`src/rtl/mux41_arb_pkg.sv`:
```
// Shared types and helpers for the MUX41 round-robin select arbiter.
package mux41_arb_pkg;

    typedef enum logic [1:0] {
        ST_IDLE  = 2'd0,
        ST_GUARD = 2'd1,
        ST_OWN   = 2'd2
    } arb_state_e;

    localparam logic [1:0] SEL_D0 = 2'd0;
    localparam logic [1:0] SEL_D1 = 2'd1;
    localparam logic [1:0] SEL_D2 = 2'd2;
    localparam logic [1:0] SEL_D3 = 2'd3;

    // Map a 2-bit mux select index onto the matching one-hot grant vector.
    function automatic logic [3:0] idx2onehot(input logic [1:0] idx);
        logic [3:0] oh;
        case (idx)
            SEL_D0:  oh = 4'b0001;
            SEL_D1:  oh = 4'b0010;
            SEL_D2:  oh = 4'b0100;
            SEL_D3:  oh = 4'b1000;
            default: oh = 4'b0000;
        endcase
        return oh;
    endfunction

endpackage

```
`src/rtl/mux41_rr_arb_rr_pick4.sv`:
```
// Combinational round-robin pick: first eligible request starting at ptr_i.
module rr_pick4 (
    input  logic [3:0] req_i,
    input  logic [1:0] ptr_i,
    input  logic [3:0] mask_i,
    output logic       any_o,
    output logic [1:0] idx_o
);

    logic [3:0] elig_s;
    logic [3:0] rot_s;
    logic [1:0] off_s;

    // Rotate eligible requests so the pointer position lands on bit 0.
    always_comb begin
        elig_s = req_i & ~mask_i;
        case (ptr_i)
            2'd0:    rot_s = elig_s;
            2'd1:    rot_s = {elig_s[0],   elig_s[3:1]};
            2'd2:    rot_s = {elig_s[1:0], elig_s[3:2]};
            2'd3:    rot_s = {elig_s[2:0], elig_s[3]};
            default: rot_s = elig_s;
        endcase
    end

    // Find the first set bit of the rotated vector and undo the rotation.
    always_comb begin
        any_o = 1'b1;
        off_s = 2'd0;
        casez (rot_s)
            4'b???1: off_s = 2'd0;
            4'b??10: off_s = 2'd1;
            4'b?100: off_s = 2'd2;
            4'b1000: off_s = 2'd3;
            default: begin
                any_o = 1'b0;
                off_s = 2'd0;
            end
        endcase
        idx_o = ptr_i + off_s;
    end

endmodule

```
`src/rtl/mux41_rr_arb.sv`:
```
// Round-robin arbiter driving the select pins of a shared MUX41 primitive,
// with bounded tenure and an optional dead cycle on select changes.
module mux41_rr_arb
    import mux41_arb_pkg::*;
#(
    parameter int MAX_HOLD = 8,
    parameter int GUARD    = 1
) (
    input  logic       clk_i,
    input  logic       rst_i,
    input  logic [3:0] req_i,
    output logic [3:0] gnt_o,
    output logic       sd1_o,
    output logic       sd2_o,
    output logic       active_o
);

    localparam int             HCW      = $clog2(MAX_HOLD + 1);
    localparam logic [HCW-1:0] HC_MAX   = HCW'(MAX_HOLD);
    localparam logic [HCW-1:0] HC_ONE   = HCW'(1);
    localparam logic           GUARD_EN = (GUARD != 0);

    arb_state_e     state_q;
    logic [1:0]     ptr_q;
    logic [1:0]     w_q;
    logic [1:0]     sel_q;
    logic [HCW-1:0] hc_q;
    logic [3:0]     gnt_q;
    logic           active_q;

    logic [3:0] own_oh_s;
    logic [1:0] pick_ptr_s;
    logic [3:0] pick_mask_s;
    logic       pick_any_s;
    logic [1:0] pick_idx_s;
    logic       at_limit_s;
    logic       rivals_s;
    logic       release_s;
    logic       need_guard_s;

    // Choose arbitration context: plain scan when idle, owner masked and
    // pointer advanced past the owner when deciding a handover.
    always_comb begin
        own_oh_s = idx2onehot(w_q);
        if (state_q == ST_OWN) begin
            pick_ptr_s  = w_q + 2'd1;
            pick_mask_s = own_oh_s;
        end else begin
            pick_ptr_s  = ptr_q;
            pick_mask_s = 4'b0000;
        end
        at_limit_s   = (hc_q == HC_MAX);
        rivals_s     = |(req_i & ~own_oh_s);
        release_s    = ~req_i[w_q] | (at_limit_s & rivals_s);
        need_guard_s = GUARD_EN & (pick_idx_s != sel_q);
    end

    rr_pick4 u_pick (
        .req_i  (req_i),
        .ptr_i  (pick_ptr_s),
        .mask_i (pick_mask_s),
        .any_o  (pick_any_s),
        .idx_o  (pick_idx_s)
    );

    // Arbitration FSM with registered grant, select and active outputs.
    always_ff @(posedge clk_i) begin
        if (rst_i) begin
            state_q  <= ST_IDLE;
            ptr_q    <= 2'd0;
            w_q      <= 2'd0;
            sel_q    <= SEL_D0;
            hc_q     <= '0;
            gnt_q    <= 4'b0000;
            active_q <= 1'b0;
        end else begin
            case (state_q)
                ST_IDLE: begin
                    if (pick_any_s) begin
                        w_q   <= pick_idx_s;
                        sel_q <= pick_idx_s;
                        if (need_guard_s) begin
                            state_q  <= ST_GUARD;
                            gnt_q    <= 4'b0000;
                            active_q <= 1'b0;
                        end else begin
                            state_q  <= ST_OWN;
                            gnt_q    <= idx2onehot(pick_idx_s);
                            active_q <= 1'b1;
                            hc_q     <= HC_ONE;
                        end
                    end else begin
                        gnt_q    <= 4'b0000;
                        active_q <= 1'b0;
                    end
                end
                ST_GUARD: begin
                    if (req_i[w_q]) begin
                        state_q  <= ST_OWN;
                        gnt_q    <= own_oh_s;
                        active_q <= 1'b1;
                        hc_q     <= HC_ONE;
                    end else begin
                        state_q  <= ST_IDLE;
                        gnt_q    <= 4'b0000;
                        active_q <= 1'b0;
                    end
                end
                ST_OWN: begin
                    if (release_s) begin
                        ptr_q <= w_q + 2'd1;
                        if (pick_any_s) begin
                            w_q   <= pick_idx_s;
                            sel_q <= pick_idx_s;
                            if (need_guard_s) begin
                                state_q  <= ST_GUARD;
                                gnt_q    <= 4'b0000;
                                active_q <= 1'b0;
                            end else begin
                                state_q  <= ST_OWN;
                                gnt_q    <= idx2onehot(pick_idx_s);
                                active_q <= 1'b1;
                                hc_q     <= HC_ONE;
                            end
                        end else begin
                            state_q  <= ST_IDLE;
                            gnt_q    <= 4'b0000;
                            active_q <= 1'b0;
                        end
                    end else begin
                        hc_q <= at_limit_s ? HC_ONE : (hc_q + HC_ONE);
                    end
                end
                default: begin
                    state_q  <= ST_IDLE;
                    gnt_q    <= 4'b0000;
                    active_q <= 1'b0;
                end
            endcase
        end
    end

    assign gnt_o    = gnt_q;
    assign sd1_o    = sel_q[0];
    assign sd2_o    = sel_q[1];
    assign active_o = active_q;

endmodule

```
`config.mk`:
```
export PLATFORM = asap7
export DESIGN_NAME = mux41_rr_arb
export DESIGN_NICKNAME = d
export VERILOG_FILES = /design/src/rtl/mux41_arb_pkg.sv /design/src/rtl/mux41_rr_arb_rr_pick4.sv /design/src/rtl/mux41_rr_arb.sv
export SDC_FILE = /design/constraint.sdc
export NUM_CORES = 1
export LEC_CHECK = 0
export BUFFER_PORTS_ARGS = -buffer_cell BUFx2_ASAP7_75t_R
export CAP_MARGIN = 0
export CORE_MARGIN = 0.5
export CORE_UTILIZATION = 30
export CORNER = TC
export CTS_CLUSTER_DIAMETER = 40
export DETAILED_ROUTE_END_ITERATION = 6
export PLACE_DENSITY = 0.57
export SKIP_CTS_REPAIR_TIMING = 1
export SYNTH_ARGS = -nofsm -noshare
export SYNTH_HDL_FRONTEND = slang
export SYNTH_SLANG_ARGS = --single-unit
```
`constraint.sdc`:
```
# times in ps, capacitances in fF
create_clock -name clk_i -period 890 [get_ports clk_i]
set_input_delay 133.5 -clock clk_i [delete_from_list [all_inputs] [get_ports clk_i]]
set_output_delay 133.5 -clock clk_i [all_outputs]
set_load 5 [all_outputs]
```
==> report_table.html, run 1 <==
<table>
<tr><th>Metric</th><th>Value</th></tr>
<tr><th colspan="2">Die</th></tr>
<tr><td>Die footprint</td><td>94.6 µm²</td></tr>
<tr><td>Core area</td><td>about 75 µm²</td></tr>
<tr><td>Chip Height</td><td>9.73 µm</td></tr>
<tr><td>Initial standard-cell utilization of the core</td><td>0.306</td></tr>
<tr><td>Die X</td><td>approximately 9.7 µm</td></tr>
<tr><td>Rows</td><td>32</td></tr>
<tr><td>Number of primary I/O pins</td><td>13</td></tr>
<tr><th colspan="2">Clock network</th></tr>
<tr><td>Clock tree root driver cell</td><td>BUFx2</td></tr>
<tr><td>Clock tree from TritonCTS</td><td>done</td></tr>
<tr><td>Number of buffers added by the clock tree synthesis step</td><td>3</td></tr>
<tr><td>Clk buf depth</td><td>2</td></tr>
<tr><td>Register clock-pin slew on the reported worst setup and hold paths</td><td>approximately 28 ps</td></tr>
<tr><td>Clock latency at the later pin of the worst-skew pair</td><td>~44 ps</td></tr>
<tr><td>Number of levels in the clock H-tree</td><td>1</td></tr>
<tr><td>Total clock sinks</td><td>15</td></tr>
<tr><th colspan="2">Run status</th></tr>
<tr><td>Outcome</td><td>finished clean</td></tr>
<tr><th colspan="2">Drt</th></tr>
<tr><td>Routed length per instance</td><td>1.82 µm</td></tr>
<tr><td>DR vias</td><td>1816</td></tr>
<tr><td>DRC</td><td>0</td></tr>
<tr><td>DR iter-0 viols</td><td>31</td></tr>
<tr><td>Routed wire length</td><td>about 470 µm</td></tr>
<tr><td>Post-detailed-route via-to-cell ratio</td><td>6.98</td></tr>
<tr><td>TritonRoute pass-1 iters</td><td>4</td></tr>
<tr><td>Routed Antenna Nets</td><td>0</td></tr>
<tr><th colspan="2">Cells and area</th></tr>
<tr><td>Most common cell after layout, fill and taps aside</td><td>AO21x1</td></tr>
<tr><td>Number of antenna diodes</td><td>0</td></tr>
<tr><td>Cell area after layout</td><td>around 25 µm²</td></tr>
<tr><td>Fraction of final layout cells with drive strength greater than 1</td><td>0.393</td></tr>
<tr><td>Most used cells in the layout excluding fill and tap cells</td><td>19 x AO21x1, 16 x INVx1, 16 x OA21x2, 16 x BUFx2, 15 x DFFHQNx1</td></tr>
<tr><td>Post-synthesis to final-layout area growth</td><td>8.61%</td></tr>
<tr><td>Layout net count</td><td>203</td></tr>
<tr><th colspan="2">Job</th></tr>
<tr><td>Number of maximum-capacitance violations</td><td>0</td></tr>
<tr><th colspan="2">Yosys</th></tr>
<tr><td>Cells after synthesis</td><td>191</td></tr>
<tr><td>Yosys cell types</td><td>40</td></tr>
<tr><td>Number of flip-flops and latches in the synthesized netlist</td><td>15</td></tr>
<tr><td>Async set or reset register ratio after synthesis</td><td>0</td></tr>
<tr><td>Post-synthesis net count</td><td>197</td></tr>
<tr><td>Most used flip-flop cell after synthesis</td><td>DFFHQNx1</td></tr>
<tr><td>Synthesis warning total</td><td>1</td></tr>
<tr><td>Sequential area share after synthesis</td><td>0.191</td></tr>
<tr><td>Netlist area before placement</td><td>22.8 µm²</td></tr>
<tr><td>Mean instance size in the synthesized netlist</td><td>0.120 µm²</td></tr>
<tr><th colspan="2">Critical path</th></tr>
<tr><td>Arrival @ worst endpoint</td><td>459 ps</td></tr>
<tr><td>Worst path required time</td><td>922 ps</td></tr>
<tr><td>Critical path fanouts, max</td><td>17</td></tr>
<tr><td>CP Capture Type</td><td>register</td></tr>
<tr><td>Worst setup SP type</td><td>register</td></tr>
<tr><td>Kind of critical path</td><td>reg2reg</td></tr>
<tr><th colspan="2">STA</th></tr>
<tr><td>Transition time at the pin with the least slew margin</td><td>175 ps</td></tr>
<tr><td>Highest Clock Rate</td><td>between 2 and 2.5 GHz</td></tr>
<tr><td>RSZ-0062 raised after global routing</td><td>false</td></tr>
<tr><td>Final worst path period share</td><td>0.481</td></tr>
<tr><td>Final Hold Fails</td><td>0</td></tr>
<tr><td>Final setup vio count</td><td>0</td></tr>
<tr><td>Crit path time final</td><td>428 ps</td></tr>
<tr><td>Final sum of negative setup slack</td><td>0 ps</td></tr>
<tr><td>Fin. max-slew vios</td><td>0</td></tr>
<tr><td>Final clock skew</td><td>3.97 ps</td></tr>
<tr><td>Slew margin rel.</td><td>0.452</td></tr>
<tr><th colspan="2">Placement</th></tr>
<tr><td>Gpl congestion</td><td>a little under 0.5</td></tr>
<tr><td>Count of buffers inserted at the top-level ports</td><td>12</td></tr>
<tr><td>Detailed Place HPWL</td><td>368 µm</td></tr>
<tr><td>Standard cell area after detailed placement</td><td>24.5 µm²</td></tr>
<tr><th colspan="2">Hold path</th></tr>
<tr><td>HP Class</td><td>reg2reg</td></tr>
<tr><th colspan="2">Global routing</th></tr>
<tr><td>Maximum number of pins on one net before global-route repair</td><td>19</td></tr>
<tr><td>Via count of the first global-routing pass</td><td>1632</td></tr>
<tr><td>Wire length of the first global-routing pass</td><td>771 µm</td></tr>
<tr><td>Overall Global Routing Usage</td><td>0.0615</td></tr>
<tr><td>Aggregate global routing overflow</td><td>0</td></tr>
<tr><th colspan="2">Power and ir drop</th></tr>
<tr><td>Leak pwr</td><td>between 15 and 20 nW</td></tr>
<tr><td>Cell area power density</td><td>5850 mW/mm²</td></tr>
<tr><td>Worst-case vdd ir drop</td><td>0.853 mV</td></tr>
</table>
==> flip-flops by register name, indices dropped and copies added, names as in the netlist <==
signal and flops:
w_q 2, hc_q 4, gnt_o 4, active_o 1, state_q 2, ptr_q 2
==> routing by layer <==
metal / wire, µm / GRT usage / vias up
M7: 0 / 0 / -
M6: 0 / 0 / 0
M5: 6 / 0.0119 / 0
M4: 25 / 0.00972 / 15
M3: 238 / 0.128 / 81
M2: 203 / 0.145 / 998
M1: - / - / 722
==> cells in the mapped netlist, types with 4 or more instances <==
cell type / number / share of area
AO32x1: 6 / 0.031
AO31x2: 5 / 0.051
OR2x2: 6 / 0.023
OA211x2: 11 / 0.056
OAI21x1: 7 / 0.036
AND2x2: 10 / 0.038
AOI211x1: 5 / 0.038
INVx1: 16 / 0.031
AO21x1: 19 / 0.073
NAND2x1: 12 / 0.046
AND3x1: 8 / 0.031
OA21x2: 16 / 0.071
DFFHQNx1: 15 / 0.19
NOR2x1: 5 / 0.019
BUFx2: 9 / 0.029
OR3x1: 8 / 0.031
AND4x1: 4 / 0.018
==> path summary, 6_finish.rpt <==
path | startpoint | end | slack, ps | depth (start not counted)
worst max-delay path | w_q[0] | hc_q[0] | 462 | 7
worst min-delay path | active_o | active_o | 82 | 3
worst max register to register | w_q[0] | hc_q[0] | 462 | 7
worst min register to register | active_o | active_o | 82 | 3
==> per-stage QoR <==
stage	hold WS, ps	power [mW]	setup WS, ps	utilization	cells
after floorplan	86.4	0.128	494	-	191
after global placement	84.3	0.135	455	0.329	256
after detailed placement	83.8	0.135	457	0.329	256
after CTS	83.3	0.145	462	0.332	260
after global routing	86.3	0.151	450	0.332	260
final	82.3	0.145	462	0.332	260
==> power breakdown <==
group	internal [mW]	switching, mW
sequential	0.0288	0.0112
combinational	0.0409	0.0535
clock	0.00458	0.00627
==> kinds of logic after synthesis <==
group	after synthesis	synth area share
AO/OA/AOI/OAI	82	0.451
AND/OR/NAND/NOR	61	0.248
adder cells (fa/ha/maj)	1	0.00574
XOR/XNOR	2	0.0140
flip-flops	15	0.191
buffers and inverters	30	0.0906
==> critical path: stages (launching register included) <==
cell and delay [ps]:
DFFHQNx1 127, INVx8 23, OR4x2 57, OA211x2 45, OA21x2 25, OR5x1 57
AOI221x1 42, OA21x2 35
==> cell type report <==
type / instances / area, µm²
inverter: 19 / 1.01
sequential: 15 / 4.37
tap: 64 / 1.87
fill: 372 / 49.8
timing repair buffer: 12 / 0.875
multi-input combinational: 146 / 16.4
clock buffer: 4 / 0.292
(Power assumes the default switching activity.)
==> run 2, diff against run 1 <==
Clock period 890 ps to 430 ps, I/O delays scaled along.
==> run 2 against run 1 <==
Effect of this change:
- largest power group unchanged
- via count increased by 4.3%
- routed wire length increased by 5.5%
- global-route usage is 0.44 points higher
- critical endpoint unchanged
- highest routed layer unchanged
- sequential share of layout area fell by 0.31 points
- critical path type unchanged
- critical path depth unchanged
- non-clock buffer count grew 5
- core utilization rose by 0.59 points
- largest cell class unchanged
==> report_table.html, run 2 (same netlist as run 1, synthesis figures left out) <==
<table>
<tr><th>Metric</th><th>Value</th></tr>
<tr><th colspan="2">Drt</th></tr>
<tr><td>Routed wire length</td><td>500 µm (+5.5%)</td></tr>
<tr><td>M3 routed wirelength</td><td>250 µm (+5.0%)</td></tr>
<tr><td>Routed length per instance</td><td>1.89 µm (+3.5%)</td></tr>
<tr><td>Post-detailed-route via-to-cell ratio</td><td>7.15 (+2.3%)</td></tr>
<tr><td>TritonRoute pass-1 iters</td><td>2 (-2)</td></tr>
<tr><td>DRC</td><td>0 (unchanged)</td></tr>
<tr><td>DR iter-0 viols</td><td>21 (-32%)</td></tr>
<tr><td>WL M2</td><td>206 µm (+1.5%)</td></tr>
<tr><td>Routed Antenna Nets</td><td>0 (unchanged)</td></tr>
<tr><td>WL M4</td><td>35 µm (+40%)</td></tr>
<tr><td>DR vias</td><td>1894 (+4.3%)</td></tr>
<tr><th colspan="2">Global routing</th></tr>
<tr><td>Overall Global Routing Usage</td><td>0.0659 (+0.00443)</td></tr>
<tr><td>Maximum number of pins on one net before global-route repair</td><td>18 (-1)</td></tr>
<tr><td>Aggregate global routing overflow</td><td>0 (unchanged)</td></tr>
<tr><td>Via count of the first global-routing pass</td><td>1675 (+2.6%)</td></tr>
<tr><td>Wire length of the first global-routing pass</td><td>801 µm (+3.9%)</td></tr>
<tr><th colspan="2">Clock network</th></tr>
<tr><td>Clock latency at the later pin of the worst-skew pair</td><td>46 ps (+2 ps)</td></tr>
<tr><td>Clock tree root driver cell</td><td>BUFx2</td></tr>
<tr><td>Total clock sinks</td><td>15 (unchanged)</td></tr>
<tr><td>Clk buf depth</td><td>2 (unchanged)</td></tr>
<tr><td>Number of levels in the clock H-tree</td><td>1 (unchanged)</td></tr>
<tr><td>Clock tree from TritonCTS</td><td>done</td></tr>
<tr><td>Number of buffers added by the clock tree synthesis step</td><td>3 (unchanged)</td></tr>
<tr><td>Register clock-pin slew on the reported worst setup and hold paths</td><td>31 ps (+3 ps)</td></tr>
<tr><th colspan="2">Job</th></tr>
<tr><td>Number of maximum-capacitance violations</td><td>0 (unchanged)</td></tr>
<tr><th colspan="2">STA</th></tr>
<tr><td>Crit path time final</td><td>381 ps (-46.9 ps)</td></tr>
<tr><td>RSZ-0062 raised after global routing</td><td>false</td></tr>
<tr><td>Highest Clock Rate</td><td>2.62 GHz (+12%)</td></tr>
<tr><td>Transition time at the pin with the least slew margin</td><td>91.9 ps (-83.4 ps)</td></tr>
<tr><td>Fin. max-slew vios</td><td>0 (unchanged)</td></tr>
<tr><td>Final Hold Fails</td><td>0 (unchanged)</td></tr>
<tr><td>Final clock skew</td><td>4.21 ps (+0.247 ps)</td></tr>
<tr><td>Final sum of negative setup slack</td><td>0 ps (unchanged)</td></tr>
<tr><td>Slew margin rel.</td><td>0.713 (+0.260)</td></tr>
<tr><td>Final setup vio count</td><td>0 (unchanged)</td></tr>
<tr><td>Final worst path period share</td><td>0.886 (+0.405)</td></tr>
<tr><td>Post-route worst setup slack</td><td>48.9 ps (-413 ps)</td></tr>
<tr><th colspan="2">Die</th></tr>
<tr><td>Chip Height</td><td>9.73 µm (unchanged)</td></tr>
<tr><td>Die X</td><td>9.73 µm (unchanged)</td></tr>
<tr><td>Initial standard-cell utilization of the core</td><td>0.306 (unchanged)</td></tr>
<tr><td>Number of primary I/O pins</td><td>13 (unchanged)</td></tr>
<tr><td>Rows</td><td>32 (unchanged)</td></tr>
<tr><td>Core area</td><td>74.6 µm² (unchanged)</td></tr>
<tr><td>Die footprint</td><td>94.6 µm² (unchanged)</td></tr>
<tr><th colspan="2">Placement</th></tr>
<tr><td>Gpl congestion</td><td>0.512 (+3.0%)</td></tr>
<tr><td>Minimum setup slack after placement</td><td>52.7 ps (-405 ps)</td></tr>
<tr><td>Count of buffers inserted at the top-level ports</td><td>12 (unchanged)</td></tr>
<tr><td>Detailed Place HPWL</td><td>382 µm (+3.7%)</td></tr>
<tr><th colspan="2">Critical path</th></tr>
<tr><td>WP buf/inv</td><td>0 (-1)</td></tr>
<tr><td>Worst path required time</td><td>464 ps (-458 ps)</td></tr>
<tr><td>Slowest-stage cell, CP</td><td>DFFHQNx1</td></tr>
<tr><td>Dominant cell type by count on the critical path</td><td>OA21x2</td></tr>
<tr><td>Critical path fanouts, max</td><td>9 (-8)</td></tr>
<tr><td>CP Capture Type</td><td>register</td></tr>
<tr><td>Largest stage delay on the critical path</td><td>90 ps (-37 ps)</td></tr>
<tr><td>Arrival @ worst endpoint</td><td>415 ps (-44 ps)</td></tr>
<tr><td>Kind of critical path</td><td>reg2reg</td></tr>
<tr><td>Worst setup SP type</td><td>register</td></tr>
<tr><td>Family with the most delay on the worst path</td><td>compound AO/OA/AOI/OAI gates</td></tr>
<tr><td>Critical path cell sequence</td><td>XOR2x2, OR3x1, NAND2x2, OA21x2, AOI211x1, AOI221x1, OA21x2</td></tr>
<tr><th colspan="2">Power and ir drop</th></tr>
<tr><td>Leak pwr</td><td>20.2 nW (+3.4%)</td></tr>
<tr><td>Cell area power density</td><td>12300 mW/mm² (+110%)</td></tr>
<tr><td>Worst-case vdd ir drop</td><td>1.97 mV (+130%)</td></tr>
<tr><th colspan="2">Cells and area</th></tr>
<tr><td>Number of antenna diodes</td><td>0 (unchanged)</td></tr>
<tr><td>Most common cell after layout, fill and taps aside</td><td>AO21x1</td></tr>
<tr><td>Fraction of final layout cells with drive strength greater than 1</td><td>0.408 (+0.0151)</td></tr>
<tr><td>Most used cells in the layout excluding fill and tap cells</td><td>19 x AO21x1, 16 x INVx1, 16 x OA21x2, 16 x BUFx2, 15 x DFFHQNx1</td></tr>
<tr><td>Post-synthesis to final-layout area growth</td><td>10.5%</td></tr>
<tr><td>Layout net count</td><td>208 (+2.5%)</td></tr>
<tr><td>Fillcell total</td><td>377 (+1.3%)</td></tr>
<tr><th colspan="2">Run status</th></tr>
<tr><td>Outcome</td><td>finished clean</td></tr>
<tr><th colspan="2">Hold path</th></tr>
<tr><td>HP Class</td><td>in2reg</td></tr>
</table>
[run 2: cell count changes in the layout (fill, tap and decap cells not counted)]
cell	previous run	this run
BUFx3	0	5
[run 2: path summary, 6_finish.rpt]
kind | startpoint | end | slack [ps] | cells past startpoint
setup / recovery | w_q[1] | hc_q[0] | 49 | 7
setup reg to reg | w_q[1] | hc_q[0] | 49 | 7
hold reg to reg | active_o | active_o | 83 | 3
hold / removal | rst_i | w_q[1] | 33 | 2
[run 2: layout make-up]
class | instances | area (µm²) | share of cell area
Multi-Input combinational cell | 146 | 16.4 | 0.650
Tap cell | 64 | 1.87 | 0.0739
Timing Repair Buffer | 17 | 1.31 | 0.0520
Clock buffer | 4 | 0.292 | 0.0115
Inverter | 19 | 1.01 | 0.0398
Sequential cell | 15 | 4.37 | 0.173
[run 2: per-stage QoR]
stage | utilization | cells | power [mW] | cell area, µm² | hold WS (ps)
2_1_floorplan | - | 191 | 0.265 | 22.8 | 60.2
3_3_place_gp | 0.334 | 261 | 0.287 | 25.0 | 84.2
3_5_place_dp | 0.334 | 261 | 0.286 | 25.0 | 84.3
4_1_cts | 0.338 | 265 | 0.309 | 25.3 | 31.2
5_1_grt | 0.338 | 265 | 0.322 | 25.3 | 31.7
6_report | 0.338 | 265 | 0.310 | 25.3 | 33.5
[run 2: power by group]
part	internal [mW]	switching, mW	total [mW]
clock network	0.00949	0.0146	0.0241
registers	0.0595	0.0161	0.0756
logic	0.0899	0.120	0.210
[run 2: layer usage]
layer | GRT usage | up-vias | share of wire
M1 | - | 732 | -
M2 | 0.150 | 1053 | 0.41
M3 | 0.133 | 96 | 0.50
M4 | 0.0186 | 13 | 0.070
M5 | 0.0163 | 0 | 0.014
M6 | 0 | 0 | 0
M7 | 0 | - | 0
==> run 3, diff against run 2 <==
==> constraint.sdc (replaced) <==
# times in ps, capacitances in fF
create_clock -name clk_i -period 410 [get_ports clk_i]
set_input_delay 41 -clock clk_i [delete_from_list [all_inputs] [get_ports clk_i]]
set_output_delay 41 -clock clk_i [all_outputs]
set_load 5 [all_outputs]
==> run 3 against run 2 <==
Effect of this change:
- final cell count up 0.75%
- clock power about the same
- sequential share of layout area down 0.12 points
- register-to-register slack worse by 23 ps
- combinational power up 7%
- worst hold slack worse by 24 ps
- fmax down 0.84%
- global-route usage down 0.23 points
- setup slack worse by 23 ps
- total power up 5.3%
- die area unchanged
- critical path type unchanged
- largest cell class unchanged
==> report_table.html, run 3 (same netlist as run 1, synthesis figures left out) <==
<table>
<tr><th>Metric</th><th>Value</th></tr>
<tr><th colspan="2">Critical path</th></tr>
<tr><td>Critical path cell sequence</td><td>BUFx3, AND2x2, AO21x1, OA33x2, OAI21x1, AO21x1, AO32x1, OA211x2</td></tr>
<tr><td>Worst path required time</td><td>442 ps (-22 ps)</td></tr>
<tr><td>CP Capture Type</td><td>register</td></tr>
<tr><td>Slowest-stage cell, CP</td><td>DFFHQNx1</td></tr>
<tr><td>Reg2Reg Setup Slack</td><td>26 ps (-23 ps)</td></tr>
<tr><td>R2r endpoint</td><td>gnt_o[2]</td></tr>
<tr><td>Dominant cell type by count on the critical path</td><td>AO21x1</td></tr>
<tr><td>FF-to-FF path depth</td><td>8 (+1)</td></tr>
<tr><td>Largest stage delay on the critical path</td><td>89 ps (-2 ps)</td></tr>
<tr><td>Arrival @ worst endpoint</td><td>416 ps (about the same)</td></tr>
<tr><td>Source of the worst register-to-register timing path</td><td>w_q[0]</td></tr>
<tr><td>Worst setup SP type</td><td>register</td></tr>
<tr><td>Kind of critical path</td><td>reg2reg</td></tr>
<tr><td>Critical path fanouts, max</td><td>12 (+3)</td></tr>
<tr><th colspan="2">Clock network</th></tr>
<tr><td>Number of levels in the clock H-tree</td><td>1 (unchanged)</td></tr>
<tr><td>Clock latency at the later pin of the worst-skew pair</td><td>45 ps (about the same)</td></tr>
<tr><td>Clock tree from TritonCTS</td><td>done</td></tr>
<tr><td>Clk buf depth</td><td>2 (unchanged)</td></tr>
<tr><td>Number of buffers added by the clock tree synthesis step</td><td>3 (unchanged)</td></tr>
<tr><td>Register clock-pin slew on the reported worst setup and hold paths</td><td>30 ps (about the same)</td></tr>
<tr><td>Clock tree root driver cell</td><td>BUFx2</td></tr>
<tr><td>Total clock sinks</td><td>15 (unchanged)</td></tr>
<tr><th colspan="2">Die</th></tr>
<tr><td>Number of primary I/O pins</td><td>13 (unchanged)</td></tr>
<tr><td>Die footprint</td><td>94.6 µm² (unchanged)</td></tr>
<tr><td>Chip Height</td><td>9.73 µm (unchanged)</td></tr>
<tr><td>Rows</td><td>32 (unchanged)</td></tr>
<tr><td>Initial standard-cell utilization of the core</td><td>0.306 (unchanged)</td></tr>
<tr><td>Core area</td><td>74.6 µm² (unchanged)</td></tr>
<tr><td>Die X</td><td>9.73 µm (unchanged)</td></tr>
<tr><th colspan="2">Cells and area</th></tr>
<tr><td>Most used cells in the layout excluding fill and tap cells</td><td>19 x AO21x1, 16 x INVx1, 16 x OA21x2, 16 x BUFx2, 15 x DFFHQNx1</td></tr>
<tr><td>Most common cell after layout, fill and taps aside</td><td>AO21x1</td></tr>
<tr><td>Fillcell total</td><td>352 (-6.6%)</td></tr>
<tr><td>Post-route insts no fill</td><td>267 (+0.75%)</td></tr>
<tr><td>Layout net count</td><td>210 (+0.96%)</td></tr>
<tr><td>Fraction of final layout cells with drive strength greater than 1</td><td>0.414 (+0.00583)</td></tr>
<tr><td>Post-synthesis to final-layout area growth</td><td>11.3%</td></tr>
<tr><td>Number of antenna diodes</td><td>0 (unchanged)</td></tr>
<tr><td>Post-Route Utilization</td><td>0.341 (+0.00234)</td></tr>
<tr><th colspan="2">Drt</th></tr>
<tr><td>Post-detailed-route via-to-cell ratio</td><td>6.84 (-4.4%)</td></tr>
<tr><td>DRC</td><td>0 (unchanged)</td></tr>
<tr><td>Routed Antenna Nets</td><td>0 (unchanged)</td></tr>
<tr><td>TritonRoute pass-1 iters</td><td>3 (+1)</td></tr>
<tr><td>DR iter-0 viols</td><td>17 (-19%)</td></tr>
<tr><td>Routed wire length</td><td>478 µm (-4.4%)</td></tr>
<tr><td>DR vias</td><td>1825 (-3.6%)</td></tr>
<tr><td>Routed length per instance</td><td>1.79 µm (-5.1%)</td></tr>
<tr><th colspan="2">STA</th></tr>
<tr><td>Final clock skew</td><td>4.76 ps (+0.551 ps)</td></tr>
<tr><td>Crit path time final</td><td>384 ps (+3.22 ps)</td></tr>
<tr><td>Final Hold Fails</td><td>0 (unchanged)</td></tr>
<tr><td>Slew margin rel.</td><td>0.713 (about the same)</td></tr>
<tr><td>Final setup vio count</td><td>0 (unchanged)</td></tr>
<tr><td>Post-route worst setup slack</td><td>25.7 ps (-23.2 ps)</td></tr>
<tr><td>RSZ-0062 raised after global routing</td><td>false</td></tr>
<tr><td>Final sum of negative setup slack</td><td>0 ps (unchanged)</td></tr>
<tr><td>Transition time at the pin with the least slew margin</td><td>91.7 ps (-0.213 ps)</td></tr>
<tr><td>Fin. max-slew vios</td><td>0 (unchanged)</td></tr>
<tr><td>Highest Clock Rate</td><td>2.60 GHz (-0.84%)</td></tr>
<tr><td>Final worst path period share</td><td>0.937 (+0.0511)</td></tr>
<tr><td>Final Hold Slack</td><td>9.58 ps (-23.9 ps)</td></tr>
<tr><th colspan="2">Global routing</th></tr>
<tr><td>Overall Global Routing Usage</td><td>0.0637 (-0.00226)</td></tr>
<tr><td>Aggregate global routing overflow</td><td>0 (unchanged)</td></tr>
<tr><td>Maximum number of pins on one net before global-route repair</td><td>13 (-5)</td></tr>
<tr><td>Wire length of the first global-routing pass</td><td>792 µm (-1.1%)</td></tr>
<tr><td>Via count of the first global-routing pass</td><td>1732 (+3.4%)</td></tr>
<tr><th colspan="2">Job</th></tr>
<tr><td>Number of maximum-capacitance violations</td><td>0 (unchanged)</td></tr>
<tr><th colspan="2">Placement</th></tr>
<tr><td>Count of buffers inserted at the top-level ports</td><td>12 (unchanged)</td></tr>
<tr><td>Gpl congestion</td><td>0.502 (-2.0%)</td></tr>
<tr><td>Cell Count Post-Placement</td><td>263 (+0.77%)</td></tr>
<tr><td>Detailed Place HPWL</td><td>380 µm (-0.45%)</td></tr>
<tr><td>Minimum setup slack after placement</td><td>28.8 ps (-23.9 ps)</td></tr>
<tr><th colspan="2">Run status</th></tr>
<tr><td>Outcome</td><td>finished clean</td></tr>
<tr><th colspan="2">Power and ir drop</th></tr>
<tr><td>Cell area power density</td><td>12800 mW/mm² (+4.5%)</td></tr>
<tr><td>Worst-case vdd ir drop</td><td>2.30 mV (+17%)</td></tr>
<tr><td>Leak pwr</td><td>20.5 nW (+1.4%)</td></tr>
<tr><th colspan="2">Hold path</th></tr>
<tr><td>Worst hold path endpoint</td><td>w_q[1]</td></tr>
<tr><td>Number of instances on the worst hold path</td><td>2 (unchanged)</td></tr>
<tr><td>Startpoint of the worst hold path</td><td>rst_i</td></tr>
<tr><td>HP Class</td><td>in2reg</td></tr>
</table>
-- run 3: changes by cell type in the layout (fill, tap and decap cells not counted) --
| cell | change |
|---|---|
| BUFx3 | +2 |
-- run 3: worst max-delay path: cells and delay by family, from the launching register on --
family,cells,cell delay (ps)
AND/OR/NAND/NOR,1,21
AO/OA/AOI/OAI,6,220
buffers and inverters,1,37
flip-flops,1,89
-- run 3: worst max path at each step --
stage	depth (start not counted)	startpoint	slack, ps	end
5_1_grt	8	w_q[0]	18	gnt_o[2]
4_1_cts	7	w_q[0]	28	state_q[1]
3_3_place_gp	7	w_q[0]	33	hc_q[0]
6_report	8	w_q[0]	26	gnt_o[2]
3_5_place_dp	7	w_q[0]	29	hc_q[0]
2_1_floorplan	8	w_q[0]	54	hc_q[0]
-- run 3: per-stage QoR --
step	total power [mW]	instance area (µm²)
floorplan	0.278	22.8
global placement	0.304	25.1
detailed placement	0.303	25.1
CTS	0.326	25.4
global route	0.339	25.4
finish	0.326	25.4
-- run 3: routing by layer --
layer,track usage,vias to the layer above,wire (µm)
M1,-,736,-
M2,0.140,972,191
M3,0.137,99,241
M4,0.00972,18,31
M5,0.0185,0,13
M6,0,0,0
M7,0,-,0
-- run 3: cell type report --
class                   count  area [µm²]  share of cell area
multi-input cells         146        16.4               0.645
flip-flops and latches     15        4.37               0.172
well taps                  64        1.87              0.0734
repair buffers             19        1.49              0.0585
inverters                  19        1.01              0.0396
clock buffers               4       0.292              0.0115
-- run 3: power by group --
part,switching [mW],internal [mW]
Clock,0.0144,0.00994
Combinational,0.129,0.0965
Sequential,0.0142,0.0624
